--- config.mk ---
export PLATFORM = ihp-sg13g2
export DESIGN_NAME = mux_sel_arbiter
export DESIGN_NICKNAME = d
export VERILOG_FILES = /design/src/rtl/mux_sel_arbiter.sv
export SDC_FILE = /design/constraint.sdc
export NUM_CORES = 1
export LEC_CHECK = 0
export ABC_CLOCK_PERIOD_IN_PS = 2800
export BUFFER_PORTS_ARGS = -buffer_cell sg13g2_buf_4
export CORE_MARGIN = 18
export CORE_UTILIZATION = 35
export DETAILED_ROUTE_END_ITERATION = 12
export PLACE_DENSITY = 0.61
export SLEW_MARGIN = 5
export SYNTH_ARGS = -nofsm -noshare
export SYNTH_HDL_FRONTEND = slang
export SYNTH_SLANG_ARGS = --single-unit
--- constraint.sdc ---
create_clock -name clk -period 2.8 [get_ports clk]
set_input_delay 0.56 -clock clk [delete_from_list [all_inputs] [get_ports clk]]
set_output_delay 0.56 -clock clk [all_outputs]
set_load 0.02 [all_outputs]
--- src/rtl/mux_sel_arbiter.sv ---
// Purpose : round-robin, packet-locked arbiter between two valid/ready sources
//           feeding a single-stage output register plus the mux select (sel).
// Latency : 1 cycle (beat accepted at edge N is on out_*/sel in cycle N+1).
// Backpressure: the output register reloads only when empty or being drained
//           (can_load); source readies follow can_load, so out_ready=0 with a
//           full register stalls both sources.
//
// Ports:
//   clk, rst              rising-edge clock, asynchronous active-high reset
//   a_valid/a_data/a_last  source A beat, a_ready returned combinationally
//   b_valid/b_data/b_last  source B beat, b_ready returned combinationally
//   out_valid/out_data/out_last/out_ready  registered downstream beat
//   sel                   source of the registered beat (0=A, 1=B)
//   busy                  a multi-beat packet is in progress (locked)
module mux_sel_arbiter #(
    parameter int DATA_W = 8
) (
    input  logic              clk,
    input  logic              rst,

    input  logic              a_valid,
    input  logic [DATA_W-1:0] a_data,
    input  logic              a_last,
    output logic              a_ready,

    input  logic              b_valid,
    input  logic [DATA_W-1:0] b_data,
    input  logic              b_last,
    output logic              b_ready,

    output logic              out_valid,
    output logic [DATA_W-1:0] out_data,
    output logic              out_last,
    input  logic              out_ready,

    output logic              sel,
    output logic              busy
);

    localparam logic SRC_A = 1'b0;
    localparam logic SRC_B = 1'b1;

    typedef enum logic [1:0] {
        IDLE   = 2'd0,
        LOCK_A = 2'd1,
        LOCK_B = 2'd2
    } state_t;

    // ------------------------------------------------------------------
    // State
    // ------------------------------------------------------------------
    state_t            state_q,     state_d;
    logic              prio_q,      prio_d;
    logic              out_valid_q, out_valid_d;
    logic [DATA_W-1:0] out_data_q,  out_data_d;
    logic              out_last_q,  out_last_d;
    logic              sel_q,       sel_d;
    logic              busy_q,      busy_d;

    // ------------------------------------------------------------------
    // Arbitration / handshake helpers
    // ------------------------------------------------------------------
    logic              grant_vld;
    logic              grant_src;
    logic              src_valid;
    logic              src_last;
    logic [DATA_W-1:0] src_data;
    logic              can_load;
    logic              fire;

    // Register may take a new beat when empty or when its current beat is
    // leaving this same cycle (bubble-free pass-through).
    assign can_load = !out_valid_q || out_ready;

    // Grant selection. While locked the owner keeps the grant even if its
    // valid drops, so the other source simply waits out the gap.
    always_comb begin
        grant_vld = 1'b0;
        grant_src = SRC_A;
        unique case (state_q)
            IDLE: begin
                if (a_valid && b_valid) begin
                    grant_vld = 1'b1;
                    grant_src = prio_q;
                end else if (a_valid) begin
                    grant_vld = 1'b1;
                    grant_src = SRC_A;
                end else if (b_valid) begin
                    grant_vld = 1'b1;
                    grant_src = SRC_B;
                end
            end
            LOCK_A: begin
                grant_vld = 1'b1;
                grant_src = SRC_A;
            end
            LOCK_B: begin
                grant_vld = 1'b1;
                grant_src = SRC_B;
            end
            default: begin
                grant_vld = 1'b0;
                grant_src = SRC_A;
            end
        endcase
    end

    // Source-side mux for the granted beat.
    always_comb begin
        src_valid = a_valid;
        src_last  = a_last;
        src_data  = a_data;
        if (grant_src == SRC_B) begin
            src_valid = b_valid;
            src_last  = b_last;
            src_data  = b_data;
        end
    end

    assign fire = !rst && grant_vld && can_load && src_valid;

    // ------------------------------------------------------------------
    // FSM process 1: state register (plus datapath/prio flops)
    // ------------------------------------------------------------------
    always_ff @(posedge clk or posedge rst) begin
        if (rst) begin
            state_q     <= IDLE;
            prio_q      <= SRC_A;
            out_valid_q <= 1'b0;
            out_data_q  <= '0;
            out_last_q  <= 1'b0;
            sel_q       <= SRC_A;
            busy_q      <= 1'b0;
        end else begin
            state_q     <= state_d;
            prio_q      <= prio_d;
            out_valid_q <= out_valid_d;
            out_data_q  <= out_data_d;
            out_last_q  <= out_last_d;
            sel_q       <= sel_d;
            busy_q      <= busy_d;
        end
    end

    // ------------------------------------------------------------------
    // FSM process 2: next-state logic
    // ------------------------------------------------------------------
    always_comb begin
        state_d = state_q;
        prio_d  = prio_q;
        if (fire) begin
            unique case (state_q)
                IDLE: begin
                    // A single-beat packet never locks.
                    if (!src_last) begin
                        state_d = (grant_src == SRC_B) ? LOCK_B : LOCK_A;
                    end
                end
                LOCK_A, LOCK_B: begin
                    if (src_last) begin
                        state_d = IDLE;
                    end
                end
                default: state_d = IDLE;
            endcase
            // Round-robin: the source just finished gets lowest priority.
            if (src_last) begin
                prio_d = ~grant_src;
            end
        end
        // busy mirrors the registered state.
        busy_d = (state_d != IDLE);
    end

    // Output register next values.
    always_comb begin
        out_valid_d = out_valid_q;
        out_data_d  = out_data_q;
        out_last_d  = out_last_q;
        sel_d       = sel_q;
        if (fire) begin
            out_valid_d = 1'b1;
            out_data_d  = src_data;
            out_last_d  = src_last;
            sel_d       = grant_src;
        end else if (out_ready) begin
            // Drained with nothing to replace it; payload/sel hold.
            out_valid_d = 1'b0;
        end
    end

    // ------------------------------------------------------------------
    // FSM process 3: outputs
    // ------------------------------------------------------------------
    always_comb begin
        // Readies are forced low while reset is asserted so no beat is
        // consumed upstream that the register would then discard.
        a_ready   = !rst && can_load && grant_vld && (grant_src == SRC_A);
        b_ready   = !rst && can_load && grant_vld && (grant_src == SRC_B);
        out_valid = out_valid_q;
        out_data  = out_data_q;
        out_last  = out_last_q;
        sel       = sel_q;
        busy      = busy_q;
    end

endmodule

---- Yosys cells after proc, flatten, opt, wreduce, memory -nomap -nowiden ----
Cells that the tools add are included.
storage, ports and cells
  bits of input ports ..................... 23
  flip-flop bits (word level) ............. 15
cells by class
  bitwise operators ....................... 1
  multiplexer cells ....................... 17
  equal/unequal tests ..................... 2
  reductions and logical operators ........ 16
operator list
  cell                count
  $mux 1              9
  $logic_and 1x1->1   8
  $mux 2              4
  $mux 8              1
  $pmux 1 s2          2
  $pmux 2 s2          1
  $reduce_bool 2->1   2
  $eq 2x1->1 const B  1
  $eq 2x2->1 const B  1
  $logic_not 1->1     2
  $logic_not 2->1     1
  $reduce_and 2->1    1
  $reduce_or 2->1     1
  $logic_or 1x1->1    1
  $not 1->1           1

---- Longest topological paths before layout ----
Gate-level depths: netlist (run 1).
  word-level depth ........................ 9
  mapped depth ............................ 6
  mapped depth without buffers ............ 4

---- Worst setup path after synthesis (run 1) ----
OpenSTA, ideal clock, no wires.
  kind .................................... input -> output
  start ................................... input a_valid
  end ..................................... output b_ready
  slack ................................... 945 ps
  cell stages on the path ................. 5
  data arrival time ....................... 1295 ps
  buffers on the path ..................... 1
  cells stage by stage .................... nor2b_1 o21ai_1 buf_8 inv_1 nor3_1
between the ends
  longest elaborated chain between the ends .. 5
  elaborated cells between the ends (all ways) .. 9
RTL lines
  item                                                line    source
  start: declaration                                  21      input logic a_valid,
  $mux 1 / $logic_and 1x1->1 (equally long branches)  85, 82
  $mux 1                                              82      if (a_valid && b_valid) begin
  $pmux 1 s2                                          80      unique case (state_q)
  $logic_and 1x1->1                                   199     b_ready = !rst && can_load && grant_vld && (grant_src == SRC_B);
  $logic_and 1x1->1 *                                 199
  end: declaration                                    29      output logic b_ready,
Every way passes the cells marked *; elsewhere a longest branch is shown, timed or not.

---- Worst setup path in the final report (run 1) ----
  start ................................... input a_valid
  end ..................................... output a_ready
between the ends
  longest elaborated chain between the ends .. 5
  elaborated cells between the ends (all ways) .. 10
RTL lines
  item                                                   line    source
  $mux 1 / $logic_and 1x1->1 (equally long branches)     85, 82
  $mux 1                                                 82
  $pmux 1 s2                                             80
  $logic_and 1x1->1 / $not 1->1 (equally long branches)  198     a_ready = !rst && can_load && grant_vld && (grant_src == SRC_A);
  $logic_and 1x1->1 *                                    198
  end: declaration                                       24      output logic a_ready,
Marked as above.

==> reports/metrics.sh, run 1 <==
GRT_USAGE_PCT=4.35
STATUS='finished, final reports clean'
CTS_MAX_PATH_BUFFERS=2
LARGEST_NET_DEGREE_AT_THE_START_OF_GLOBAL_ROUTING=9
ARRIVAL_NS=1.30
TOTAL_DIE_AREA_MM2=0.00995
CLOCKROOTBUFFER='buf_2'
MAX_SLEW.WORST_PIN.SLEW_NS=0.415
FLOW.AREA_GROWTH_FROM_SYNTHESIS_PCT=40.9
P_PER_AREA_mW_PER_MM2=460
HOLD_PATH.STARTPOINT='sel$_DFFE_PP0P_'
FLOORPLAN.CORE_AREA_MM2=0.00383
PLACE_HPWL_UM=2390
SYNTH-WARNING-COUNT=1
TRITONCTS='done'
DIODES_INSERTED=0
ANT_NETS=0
DRTITER0DRC=36
FINALMAXSLEWVIOLATIONS=0
CLOCK_SINKS=15
CRITPATHREQUIREDTIME_NS=2.24
GRT_SETUP_UNREPAIRED='no'
ROW_COUNT=16
PATH_CELLS='buf_4 > nor2b_1 > o21ai_1 > buf_1 > nor3_1 > buf_4'
TAPS=0
FINAL_WIRELENGTH_UM=2830
FINAL_CELLS=115
CTS.REPAIR.RESIZED=0
CTS.REPAIR_TIMING.SETUP_BUFFER_COUNT=0
CP-START-KIND='input pin'
TIMING.FMAX_GHz=0.539
PLACED_AREA_MM2=0.00195
POST_CTS_HOLD_BUFFER_COUNT=0
CRITICAL_PATH_CAPTURE_POINT_TYPE='output pin'
TIMING.MAX_SLEW.REL_SLACK_PCT=83.4
DR.PASS1.ITERS=4
SYNTH_LARGEST_AREA_CELL='dfrbpq_1'
FINALHOLDVIOLCOUNT=0
YS_TOP_CELLS_BY_AREA='dfrbpq_1 (52%), mux2_1 (19%), mux2_2 (5.6%)'
NETS=139
YOSYSUNIQUECELLTYPES=19
TIMING.HOLD.WORST.CLASS='reg2reg'
WORST_SETUP_PATH_STARTPOINT='a_valid'
CTS_INSERTED_BUFFERS=5
CRITICAL_PATH.SLOWEST_CELL='buf_1'
FANOUT_VIOLATIONS=0
SYNTHESIS.NETS=92
GRT_ANTENNA_BEFORE_REPAIR=0
CRIT_TYPE='in2out'
FLOORPLAN.INITIALDENSITY_PCT=37.1
DIE_HEIGHT_UM=99.8
ROUTABILITYCONGESTION=0.473
VIASPERCELL=5.30
CRIT-REG2REG-LAUNCH='state_q[0]$_DFF_PP0_'
GRT_PASS1_WL_UM=4400
POST-SYNTH-TOP-AREA-FRACTION_PCT=51.7
SKEW_NS=0.00544
FINALSETUPVIOLATIONS=0
FIRST_GLOBAL_VIAS=677
POST_SYNTH_DESIGN_CELL_AREA_MM2=0.00142
POSTLAYOUTSETUPSLACKWORST_NS=0.943
FINAL_PERIOD_MINUS_WORST_SETUP_SLACK_NS=1.86
ROUTED-VIA-COUNT=610
GR-TOTAL-OVERFLOW=0
PERIOD_SHARE_PCT=66.3
MAX-CAP-VIOLATIONS=0
YS_SEQ_ELEMENTS=15
CLKLATENCYLATEPIN_NS=0.18
DRT-WIRELENGTH-PER-CELL_UM=24.6
DESIGN.PORTCOUNT=37
FINAL_CELL_AREA_MM2=0.00200
HTREE_NUM_LEVELS=2
ROUTE.DETAILED.DRC=0
FINAL.SETUP.TNS_NS=0
SYNTHCELLS=69
SYN_AREA_PER_CELL_UM2=20.6
DOMINANT_CELL_TYPE_BY_COUNT_ON_THE_CRITICAL_PATH='buf_4'
PATH_MAX_FANOUT=8
DP_CELLS=109
SYNTH_SEQ_AREA_SHARE_PCT=51.7
WORST_SETUP_HOLD_PATH_CLK_SLEW_NS=0.05
MAX_STAGE_DELAY_NS=0.17
NUMPORTBUFFERS=36
LAYOUT-DRIVE-GT1-SHARE_PCT=40.0
PLACE_WORST_SETUP_SLACK_NS=0.941
FP.DIEW_UM=99.8
P_LEAK_nW=129
IRDROPWORSTVDD_uV=1530
[layer usage]
| metal | global-route usage (%) | routed length, um | up-vias |
|---|---|---|---|
| Metal5 | 0 | 0 | - |
| Metal4 | 0 | 0 | 0 |
| Metal3 | 6.72 | 1220 | 0 |
| Metal2 | 11.2 | 1610 | 260 |
| Metal1 | - | - | 350 |
[cell type report]
class / count / area, um2
Fill cell: 224 / 1830
Clock buffer: 5 / 45.4
Timing Repair Buffer: 43 / 573
Inverter: 5 / 27.2
Clock inverter: 1 / 5.44
Multi-Input combinational cell: 46 / 619
Sequential cell: 15 / 735
[through the flow]
step | hold slack, ns | total power [mW] | utilization (%)
final | 0.309 | 0.922 | 52.3
after detailed placement | 0.302 | 0.851 | 51.0
after global routing | 0.330 | 0.977 | 52.3
after global placement | 0.291 | 0.847 | 51.0
after CTS | 0.316 | 0.936 | 52.3
after floorplan | 0.317 | 0.699 | -
[registers in the layout (all words and copies together), names as in the netlist]
name       flops
out_valid      1
busy           1
out_last       1
sel            1
prio_q         1
out_data       8
state_q        2
[cells in the mapped netlist, drive strengths merged]
master	number
nand2	2
dfrbpq	15
buf	3
nand4	2
nor3	4
nand3	1
a221oi	1
mux2	19
nor2b	1
a21o	3
a21oi	4
nor2	1
inv	5
nand2b	5
o21ai	2
nor4	1
[power breakdown]
part           internal, mW  switching (mW)  total (mW)
registers             0.425          0.0420       0.467
clock network        0.0363          0.0475      0.0839
logic                 0.219           0.152       0.371
total                 0.680           0.242       0.922
[logic make-up (layout without fill, tap and decap cells)]
group / count (synthesis) / after routing / synth area share [%]
AOI/OAI and AO/OA: 10 / 10 / 7.53
buffers and inverters: 8 / 54 / 4.85
DFF: 15 / 15 / 51.7
muxes: 19 / 19 / 24.7
and+or+nand+nor: 17 / 17 / 11.2
[final timing paths]
path | to | slack, ns | cells past startpoint
max in group asynchronous | out_data[1]$_DFFE_PP0P_ | 1.57 | 5
max reg2reg | prio_q$_DFFE_PP0P_ | 1.46 | 5
min in group asynchronous | sel$_DFFE_PP0P_ | 0.82 | 3
max | a_ready | 0.94 | 6
min reg2reg | sel$_DFFE_PP0P_ | 0.31 | 2
min | sel$_DFFE_PP0P_ | 0.31 | 2
[worst max-delay path: cells and delay by family]
kind	cells	cell delay, ns
buf+inv	3	0.37
compound gates	1	0.09
simple gates	2	0.26
[cells in the final DEF, fill, tap and decap left out, drive strengths merged, types with 3 or more instances in the layout]
cell	count
buf	48
a21o	3
a21oi	4
inv	6
mux2	19
nor3	4
dfrbpq	15
nand2b	5
Note: power is estimated with default switching activity, not from simulation.
==> run 2, diff against run 1 <==
--- a/config.mk
+++ b/config.mk
@@ -5,12 +5,13 @@
 export SDC_FILE = /design/constraint.sdc
 export NUM_CORES = 1
 export LEC_CHECK = 0
-export ABC_CLOCK_PERIOD_IN_PS = 2800
+export ABC_AREA = 1
+export ABC_CLOCK_PERIOD_IN_PS = 1600
 export BUFFER_PORTS_ARGS = -buffer_cell sg13g2_buf_4
 export CORE_MARGIN = 18
 export CORE_UTILIZATION = 35
 export DETAILED_ROUTE_END_ITERATION = 12
-export PLACE_DENSITY = 0.61
+export PLACE_DENSITY = 0.63
 export SLEW_MARGIN = 5
 export SYNTH_ARGS = -nofsm -noshare
 export SYNTH_HDL_FRONTEND = slang
==> constraint.sdc (replaced) <==
create_clock -name clk -period 1.6 [get_ports clk]
set_input_delay 0.32 -clock clk [delete_from_list [all_inputs] [get_ports clk]]
set_output_delay 0.32 -clock clk [all_outputs]
set_load 0.02 [all_outputs]
==> run 2 against run 1 <==
  * Utilization down 0.24 points
  * Largest power group unchanged
  * Global-route usage grew 0.33 points
  * Design area down 0.45%
  * Register-to-register slack worse by 1.1 ns
  * Setup slack got worse by 0.57 ns
  * First-iteration DRC count grew 17%
  * Non-clock buffer count did not move
==> reports/metrics.sh, run 2 <==
FLOW.AREA_GROWTH_FROM_SYNTHESIS_PCT=40.3
GRT_PASS1_WL_UM=4770  # +8.3%
CRITPATHREQUIREDTIME_NS=1.65  # -0.59 ns
MAX-CAP-VIOLATIONS=0  # unchanged
LARGEST_REGISTER_FFS=8  # unchanged
YS_SEQ_ELEMENTS=15  # unchanged
CRIT_FAMILY='simple AND/OR/NAND/NOR gates'
FINALSETUPVIOLATIONS=0  # unchanged
CTS.REPAIR_TIMING.SETUP_BUFFER_COUNT=0  # unchanged
PLACE_WORST_SETUP_SLACK_NS=0.205  # -0.736 ns
TOTAL_DIE_AREA_MM2=0.00995  # unchanged
REG_TO_REG_SLACK_SETUP_NS=0.37  # -1.09 ns
SYNTH-WARNING-COUNT=1  # unchanged
MAX_SLEW.WORST_PIN.SLEW_NS=0.226  # -0.189 ns
GRT_USAGE_PCT=4.67  # +0.33 points
SYNTH_COMMONEST_CELLS='dfrbpq_1 (15), nor2_1 (13), inv_1 (12)'
SWITCHING_POWER_mW=0.0946  # -61%
POST_CTS_HOLD_BUFFER_COUNT=0  # unchanged
FINAL.SETUP.TNS_NS=0  # unchanged
FINAL_CELLS=142  # +23%
FP.DIEW_UM=99.8  # unchanged
WL_METAL3_UM=1160  # -5.6%
HTREE_NUM_LEVELS=2  # unchanged
CTS.REPAIR.RESIZED=0  # unchanged
TIMING.MAX_SLEW.REL_SLACK_PCT=91.0  # +7.6 points
SYNTH-XOR-AREA-SHARE_PCT=0  # unchanged
TOP_LAYER='Metal4'
MOST-COMMON-LAYOUT-CELLS='buf_4 (36), dfrbpq_1 (15), inv_1 (13), nor2_1 (13)'
NETS=166  # +19%
P_LEAK_nW=127  # -1.3%
LAYOUT.FILLER_CELLS=236  # +5.4%
DP_CELLS=136  # +25%
SYNTH_LARGEST_AREA_CELL='dfrbpq_1'
PATH_DEPTH=8  # +2
YS_TOP_CELLS_BY_AREA='dfrbpq_1 (52%), nor2_1 (6.6%), a21oi_1 (6.4%)'
CTS_INSERTED_BUFFERS=5  # unchanged
CRIT_TYPE='reg2reg'
DOMINANT_CELL_TYPE_BY_COUNT_ON_THE_CRITICAL_PATH='nor2_1'
CRITICAL_PATH_CAPTURE_POINT_TYPE='flip-flop'
FLOORPLAN.INITIALDENSITY_PCT=37.1  # unchanged
PATH_MAX_FANOUT=8  # unchanged
DESIGN.PORTCOUNT=37  # unchanged
SYNTH-SIMPLE-AREA-SHARE_PCT=27.4  # +16 points
DR.PASS1.ITERS=4  # unchanged
ROUTABILITYCONGESTION=0.480  # +1.4%
PWR-SHARE-COMB_PCT=6.7  # -34 points
ROW_COUNT=16  # unchanged
POWER_SWITCHING_SHARE_PCT=14.0  # -12 points
STATUS='finished, final reports clean'
PLACE_HPWL_UM=2480  # +3.9%
ROUTE.DETAILED.DRC=0  # unchanged
TIMING.HOLD.WORST.CLASS='reg2reg'
POSTLAYOUTSETUPSLACKWORST_NS=0.374  # -0.569 ns
ARRIVAL_NS=1.28  # -0.02 ns
FINAL_CELL_AREA_MM2=0.00200  # -0.45%
POWER.CLOCK.FRACTION_PCT=21.2  # +12 points
FLOORPLAN.CORE_AREA_MM2=0.00383  # unchanged
FINAL_CORE_OCC_PCT=52.1  # -0.24 points
PERIOD_SHARE_PCT=76.6
DIE_HEIGHT_UM=99.8  # unchanged
POST-SYNTH-TOP-AREA-FRACTION_PCT=51.7  # unchanged
DIODES_INSERTED=0  # unchanged
TAPS=0  # unchanged
FINAL_PERIOD_MINUS_WORST_SETUP_SLACK_NS=1.23
CRIT-REG2REG-CAPTURE='out_data[6]$_DFFE_PP0P_'
IRDROPWORSTVDD_uV=3960  # +160%
DRT-WIRELENGTH-PER-CELL_UM=20.6  # -16%
DOMINANT_COMBINATIONAL_CELL_FAMILY_BY_AREA_AFTER_SYNTHESIS='simple AND/OR/NAND/NOR gates'
VIASPERCELL=5.06  # -4.5%
FIRST_GLOBAL_VIAS=793  # +17%
ANT_NETS=0  # unchanged
YOSYS-MUX-AREA-FRACTION_PCT=0  # -25 points
OVERALL_POWER_CONSUMPTION_mW=0.676  # -27%
SYNTHCELLS=97  # +41%
TRITONCTS='done'
WIRELENGTH_METAL2_UM=1770  # +9.8%
SYNTH_COMPOUND_AREA_SHARE_PCT=12.8  # +5.2 points
LAYOUT-DRIVE-GT1-SHARE_PCT=33.8  # -6.2 points
HOLD-WORST-SLACK_NS=0.297  # -0.0120 ns
CLOCKROOTBUFFER='buf_2'
NUMPORTBUFFERS=36  # unchanged
CRITICAL_PATH.SLOWEST_CELL='dfrbpq_1'
CRIT-REG2REG-LAUNCH='state_q[0]$_DFF_PP0_'
CRITPATHBUFINV=1  # -2
CLKLATENCYLATEPIN_NS=0.18  # about the same
R2R_CELLS=8  # +3
WORST_SETUP_PATH_STARTPOINT='state_q[0]$_DFF_PP0_'
SYNTH_MOST_COMMON_CELL='dfrbpq_1'
CP-START-KIND='flip-flop'
LARGEST_NET_DEGREE_AT_THE_START_OF_GLOBAL_ROUTING=9  # unchanged
GRT_ANTENNA_BEFORE_REPAIR=0  # unchanged
P_PER_AREA_mW_PER_MM2=338  # -26%
POWER.SEQUENTIAL.FRACTION_PCT=72.0  # +21 points
SKEW_NS=0.00570  # +0.000259 ns
WORST_SETUP_HOLD_PATH_CLK_SLEW_NS=0.05  # about the same
GR-TOTAL-OVERFLOW=0  # unchanged
SYNTHESIS.NETS=120  # +30%
CLOCK_SINKS=15  # unchanged
PATH_CELLS='nor2_1 > nand2_1 > nor2b_2 > nand3_1 > nand2_2 > buf_1 > nor2_1 > a21oi_1'
POST_SYNTH_DESIGN_CELL_AREA_MM2=0.00142  # unchanged
FANOUT_VIOLATIONS=0  # unchanged
GRT_SETUP_UNREPAIRED='no'
FINALMAXSLEWVIOLATIONS=0  # unchanged
ROUTE.METAL4.WL_UM=10  # +10 um
TIMING.CRITICAL_PATH.TO='out_data[6]$_DFFE_PP0P_'
ROUTED-VIA-COUNT=719  # +18%
P_INT_mW=0.581  # -15%
CTS_MAX_PATH_BUFFERS=2  # unchanged
SYN_AREA_PER_CELL_UM2=14.7  # -29%
FINALHOLDVIOLCOUNT=0  # unchanged
SYNTH_SEQ_AREA_SHARE_PCT=51.7  # unchanged
YOSYSUNIQUECELLTYPES=12  # -7
TIMING.FMAX_GHz=0.816
MAX_STAGE_DELAY_NS=0.23  # +0.06 ns
MOSTFREQUENTLAYOUTCELL='buf_4'
DRTITER0DRC=42  # +17%
FINAL_WIRELENGTH_UM=2930  # +3.6%
DOMINANTREGCELLSYNTH='dfrbpq_1'
PLACED_AREA_MM2=0.00195  # -0.46%
-- run 2: cell types whose count changed in the layout (fill, tap and decap cells not counted), moves of 6 or more --
cell,change
mux2_1,-15
nand2_1,+8
nand3_1,+7
a21oi_1,+6
inv_1,+7
nand2_2,+6
nor2_1,+12
o21ai_1,+8
-- run 2: final cells by class --
| cell class | count | area (um2) | area share (%) |
|---|---|---|---|
| clock inverters | 1 | 5.44 | 0.273 |
| flip-flops and latches | 15 | 735 | 36.8 |
| inverters | 12 | 65.3 | 3.27 |
| repair buffers | 43 | 573 | 28.7 |
| clock buffers | 5 | 45.4 | 2.27 |
| multi-input cells | 66 | 572 | 28.6 |
-- run 2: per-layer routing --
metal | vias up | track usage (%)
Metal1 | 410 | -
Metal2 | 305 | 12.4
Metal3 | 4 | 6.95
Metal4 | 0 | 0
Metal5 | - | 0
-- run 2: power by group through the flow --
stage | Sequential, mW | Combinational, mW | Clock (mW)
detailed placement | 0.493 | 0.0455 | 0
finish | 0.487 | 0.0454 | 0.143
global placement | 0.493 | 0.0450 | 0
global route | 0.485 | 0.0493 | 0.166
CTS | 0.486 | 0.0457 | 0.150
floorplan | 0.493 | 0.0122 | 0
-- run 2: logic make-up after synthesis --
kind of cell / Yosys count
AO/OA/AOI/OAI: 20
buffers and inverters: 16
flip-flops: 15
AND/OR/NAND/NOR: 46
-- run 2: worst min path at each step --
stage | start | to | cells past startpoint
2_1_floorplan | prio_q$_DFFE_PP0P_ | prio_q$_DFFE_PP0P_ | 2
3_3_place_gp | prio_q$_DFFE_PP0P_ | prio_q$_DFFE_PP0P_ | 2
3_5_place_dp | prio_q$_DFFE_PP0P_ | prio_q$_DFFE_PP0P_ | 2
4_1_cts | prio_q$_DFFE_PP0P_ | prio_q$_DFFE_PP0P_ | 2
5_1_grt | prio_q$_DFFE_PP0P_ | prio_q$_DFFE_PP0P_ | 2
6_report | prio_q$_DFFE_PP0P_ | prio_q$_DFFE_PP0P_ | 2
-- run 2: tightest hold or removal path: stages (launching register included) --
cell and delay [ns]:
dfrbpq_1 0.19, nand2_1 0.04, nand2_1 0.04
==> run 3, diff against run 2 <==
--- a/config.mk
+++ b/config.mk
@@ -5,8 +5,8 @@
 export SDC_FILE = /design/constraint.sdc
 export NUM_CORES = 1
 export LEC_CHECK = 0
-export ABC_AREA = 1
-export ABC_CLOCK_PERIOD_IN_PS = 1600
+export ABC_AREA = 0
+export ABC_CLOCK_PERIOD_IN_PS = 1100
 export BUFFER_PORTS_ARGS = -buffer_cell sg13g2_buf_4
 export CORE_MARGIN = 18
 export CORE_UTILIZATION = 35
==> constraint.sdc (replaced) <==
create_clock -name clk -period 1.1 [get_ports clk]
set_input_delay 0.22 -clock clk [delete_from_list [all_inputs] [get_ports clk]]
set_output_delay 0.22 -clock clk [all_outputs]
set_load 0.02 [all_outputs]
==> run 3 against run 2 <==
  * Combinational power rose to 25 times the previous value
  * Clock power rose by 52%
  * Sequential share of layout area fell by 3.7 points
  * Non-clock buffer count rose by 14
  * Global-route usage rose by 0.16 points
  * Setup slack got worse by 0.46 ns
  * Sequential power rose by 140%
  * The flow now finishes with violations (setup timing)
  * Register-to-register slack got worse by 0.38 ns
  * Critical path depth fell by 3
==> reports/metrics.sh, run 3 (same netlist as run 1, synthesis figures left out) <==
STATUS='finished with violations'
VIOLATIONS='setup timing'
DIE_HEIGHT_UM=99.8  # unchanged
MOST-COMMON-LAYOUT-CELLS='buf_4 (38), mux2_1 (15), dfrbpq_1 (14)'
FINALMAXSLEWVIOLATIONS=0  # unchanged
FLOW.AREA_GROWTH_FROM_SYNTHESIS_PCT=56.2
NUMPORTBUFFERS=36  # unchanged
ROUTABILITYCONGESTION=0.461  # -4.0%
FLOORPLAN.CORE_AREA_MM2=0.00383  # unchanged
LAYOUT-DRIVE-GT1-SHARE_PCT=49.6  # +16 points
FINAL_WIRELENGTH_UM=3220  # +9.8%
PATH_MAX_FANOUT=4  # -4
FINALHOLDVIOLCOUNT=0  # unchanged
HTREE_NUM_LEVELS=2  # unchanged
FLOORPLAN.INITIALDENSITY_PCT=37.1  # unchanged
PERIOD_SHARE_PCT=108
P_LEAK_nW=119  # -6.6%
ROUTE.DETAILED.DRC=0  # unchanged
TIMING.FMAX_GHz=0.844
CP-START-KIND='flip-flop'
CLKLATENCYLATEPIN_NS=0.19  # about the same
TOTAL_DIE_AREA_MM2=0.00995  # unchanged
GRT_ANTENNA_BEFORE_REPAIR=0  # unchanged
ANT_NETS=0  # unchanged
GRT_SETUP_UNREPAIRED='yes'
TIMING.MAX_SLEW.REL_SLACK_PCT=92.6  # +1.6 points
IRDROPWORSTVDD_uV=11500  # +190%
LARGEST_NET_DEGREE_AT_THE_START_OF_GLOBAL_ROUTING=9  # unchanged
GRT_PASS1_WL_UM=4880  # +2.4%
OVERALL_POWER_CONSUMPTION_mW=2.53  # +270%
TAPS=0  # unchanged
GR-TOTAL-OVERFLOW=0  # unchanged
DRT-WIRELENGTH-PER-CELL_UM=25.0  # +21%
LARGEST_REGISTER_FFS=8  # unchanged
ARRIVAL_NS=0.96  # -0.32 ns
CTS_MAX_PATH_BUFFERS=2  # unchanged
POSTLAYOUTSETUPSLACKWORST_NS=-0.0848  # -0.459 ns
TRITONCTS='done'
TIMING.HOLD.WORST.CLASS='in2reg'
CLOCKROOTBUFFER='buf_2'
CRITPATHREQUIREDTIME_NS=0.88  # -0.77 ns
HOLD-WORST-SLACK_NS=0.200  # -0.0971 ns
FIRST_GLOBAL_VIAS=770  # -2.9%
MAX_SLEW.WORST_PIN.SLEW_NS=0.185  # -0.0405 ns
POST_CTS_HOLD_BUFFER_COUNT=0  # unchanged
DR.PASS1.ITERS=4  # unchanged
WORST_SETUP_HOLD_PATH_CLK_SLEW_NS=0.05  # about the same
FINAL_PERIOD_MINUS_WORST_SETUP_SLACK_NS=1.18
CRIT_TYPE='reg2out'
MAX-CAP-VIOLATIONS=0  # unchanged
FP.DIEW_UM=99.8  # unchanged
ROW_COUNT=16  # unchanged
DRTITER0DRC=41  # -2.4%
FANOUT_VIOLATIONS=0  # unchanged
DESIGN.PORTCOUNT=37  # unchanged
FINAL.SETUP.TNS_NS=-0.167  # -0.167 ns
CLOCK_SINKS=15  # unchanged
PLACE_HPWL_UM=2610  # +5.2%
ROUTED-VIA-COUNT=686  # -4.6%
CTS_INSERTED_BUFFERS=5  # unchanged
VIASPERCELL=5.32  # +5.0%
SKEW_NS=0.00400  # -0.00170 ns
MOSTFREQUENTLAYOUTCELL='buf_4'
CRITICAL_PATH_CAPTURE_POINT_TYPE='output pin'
NETS=153  # -7.8%
GRT_USAGE_PCT=4.84  # +0.16 points
DIODES_INSERTED=0  # unchanged
P_PER_AREA_mW_PER_MM2=1140  # +240%
FINALSETUPVIOLATIONS=6  # +6
[run 3: final timing paths]
| check | startpoint | to | slack [ns] | cells after the start |
|---|---|---|---|---|
| hold / removal | b_last | state_q[1]$_DFF_PP0_ | 0.20 | 2 |
| hold reg to reg | sel$_DFFE_PP0P_ | sel$_DFFE_PP0P_ | 0.31 | 2 |
| setup / recovery | state_q[0]$_DFF_PP0_ | b_ready | -0.08 | 5 |
| max in group asynchronous | rst | out_data[1]$_DFFE_PP0P_ | 0.55 | 3 |
| min in group asynchronous | rst | out_valid$_DFFE_PP0P_ | 0.29 | 2 |
| setup reg to reg | state_q[0]$_DFF_PP0_ | state_q[0]$_DFF_PP0_ | -0.01 | 7 |
[run 3: repair_timing]
| item | 4_1_cts | 5_1_grt |
|---|---|---|
| endpoints found under the setup margin | 2 | 14 |
| resized for setup | 3 | 8 |
| pin swaps | 2 | 3 |
| setup buffers | 2 | 5 |
[run 3: routing by layer]
| layer | wire [um] | vias to the layer above | share of wire [%] | track usage (%) |
|---|---|---|---|---|
| Metal5 | 0 | - | 0 | 0 |
| Metal4 | 0 | 0 | 0 | 0 |
| Metal3 | 1310 | 0 | 41 | 7.48 |
| Metal2 | 1910 | 308 | 59 | 12.5 |
| Metal1 | - | 378 | - | - |
[run 3: worst max-delay path: stages, from the launching register on]
cell and delay (ns):
dfrbpq_2 0.19, nand2b_2 0.10, o21ai_1 0.17, inv_1 0.09, nor3_2 0.10, buf_4 0.12
[run 3: final cells by class]
class	instances	area, um2
inverters	5	29.0
clock buffers	5	45.4
flip-flops and latches	15	737
multi-input cells	46	659
fillers	210	1610
clock inverters	1	5.44
repair buffers	57	748
[run 3: through the flow]
stage          utilization [%]  cell area (um2)  instances  worst slack, ns
6_report                  58.0             2220        129          -0.0848
5_1_grt                   58.0             2220        129           -0.180
4_1_cts                   56.2             2150        125          -0.0994
3_5_place_dp              54.0             2070        117          -0.0327
3_3_place_gp              54.0             2070        117         -0.00969
2_1_floorplan                -             1430         69          -0.0273
[run 3: report_power, final]
group          total [mW]  internal, mW  switching, mW
Combinational        1.13         0.675          0.455
Clock               0.218        0.0925          0.125
Sequential           1.18          1.08          0.100
Total                2.53          1.85          0.680
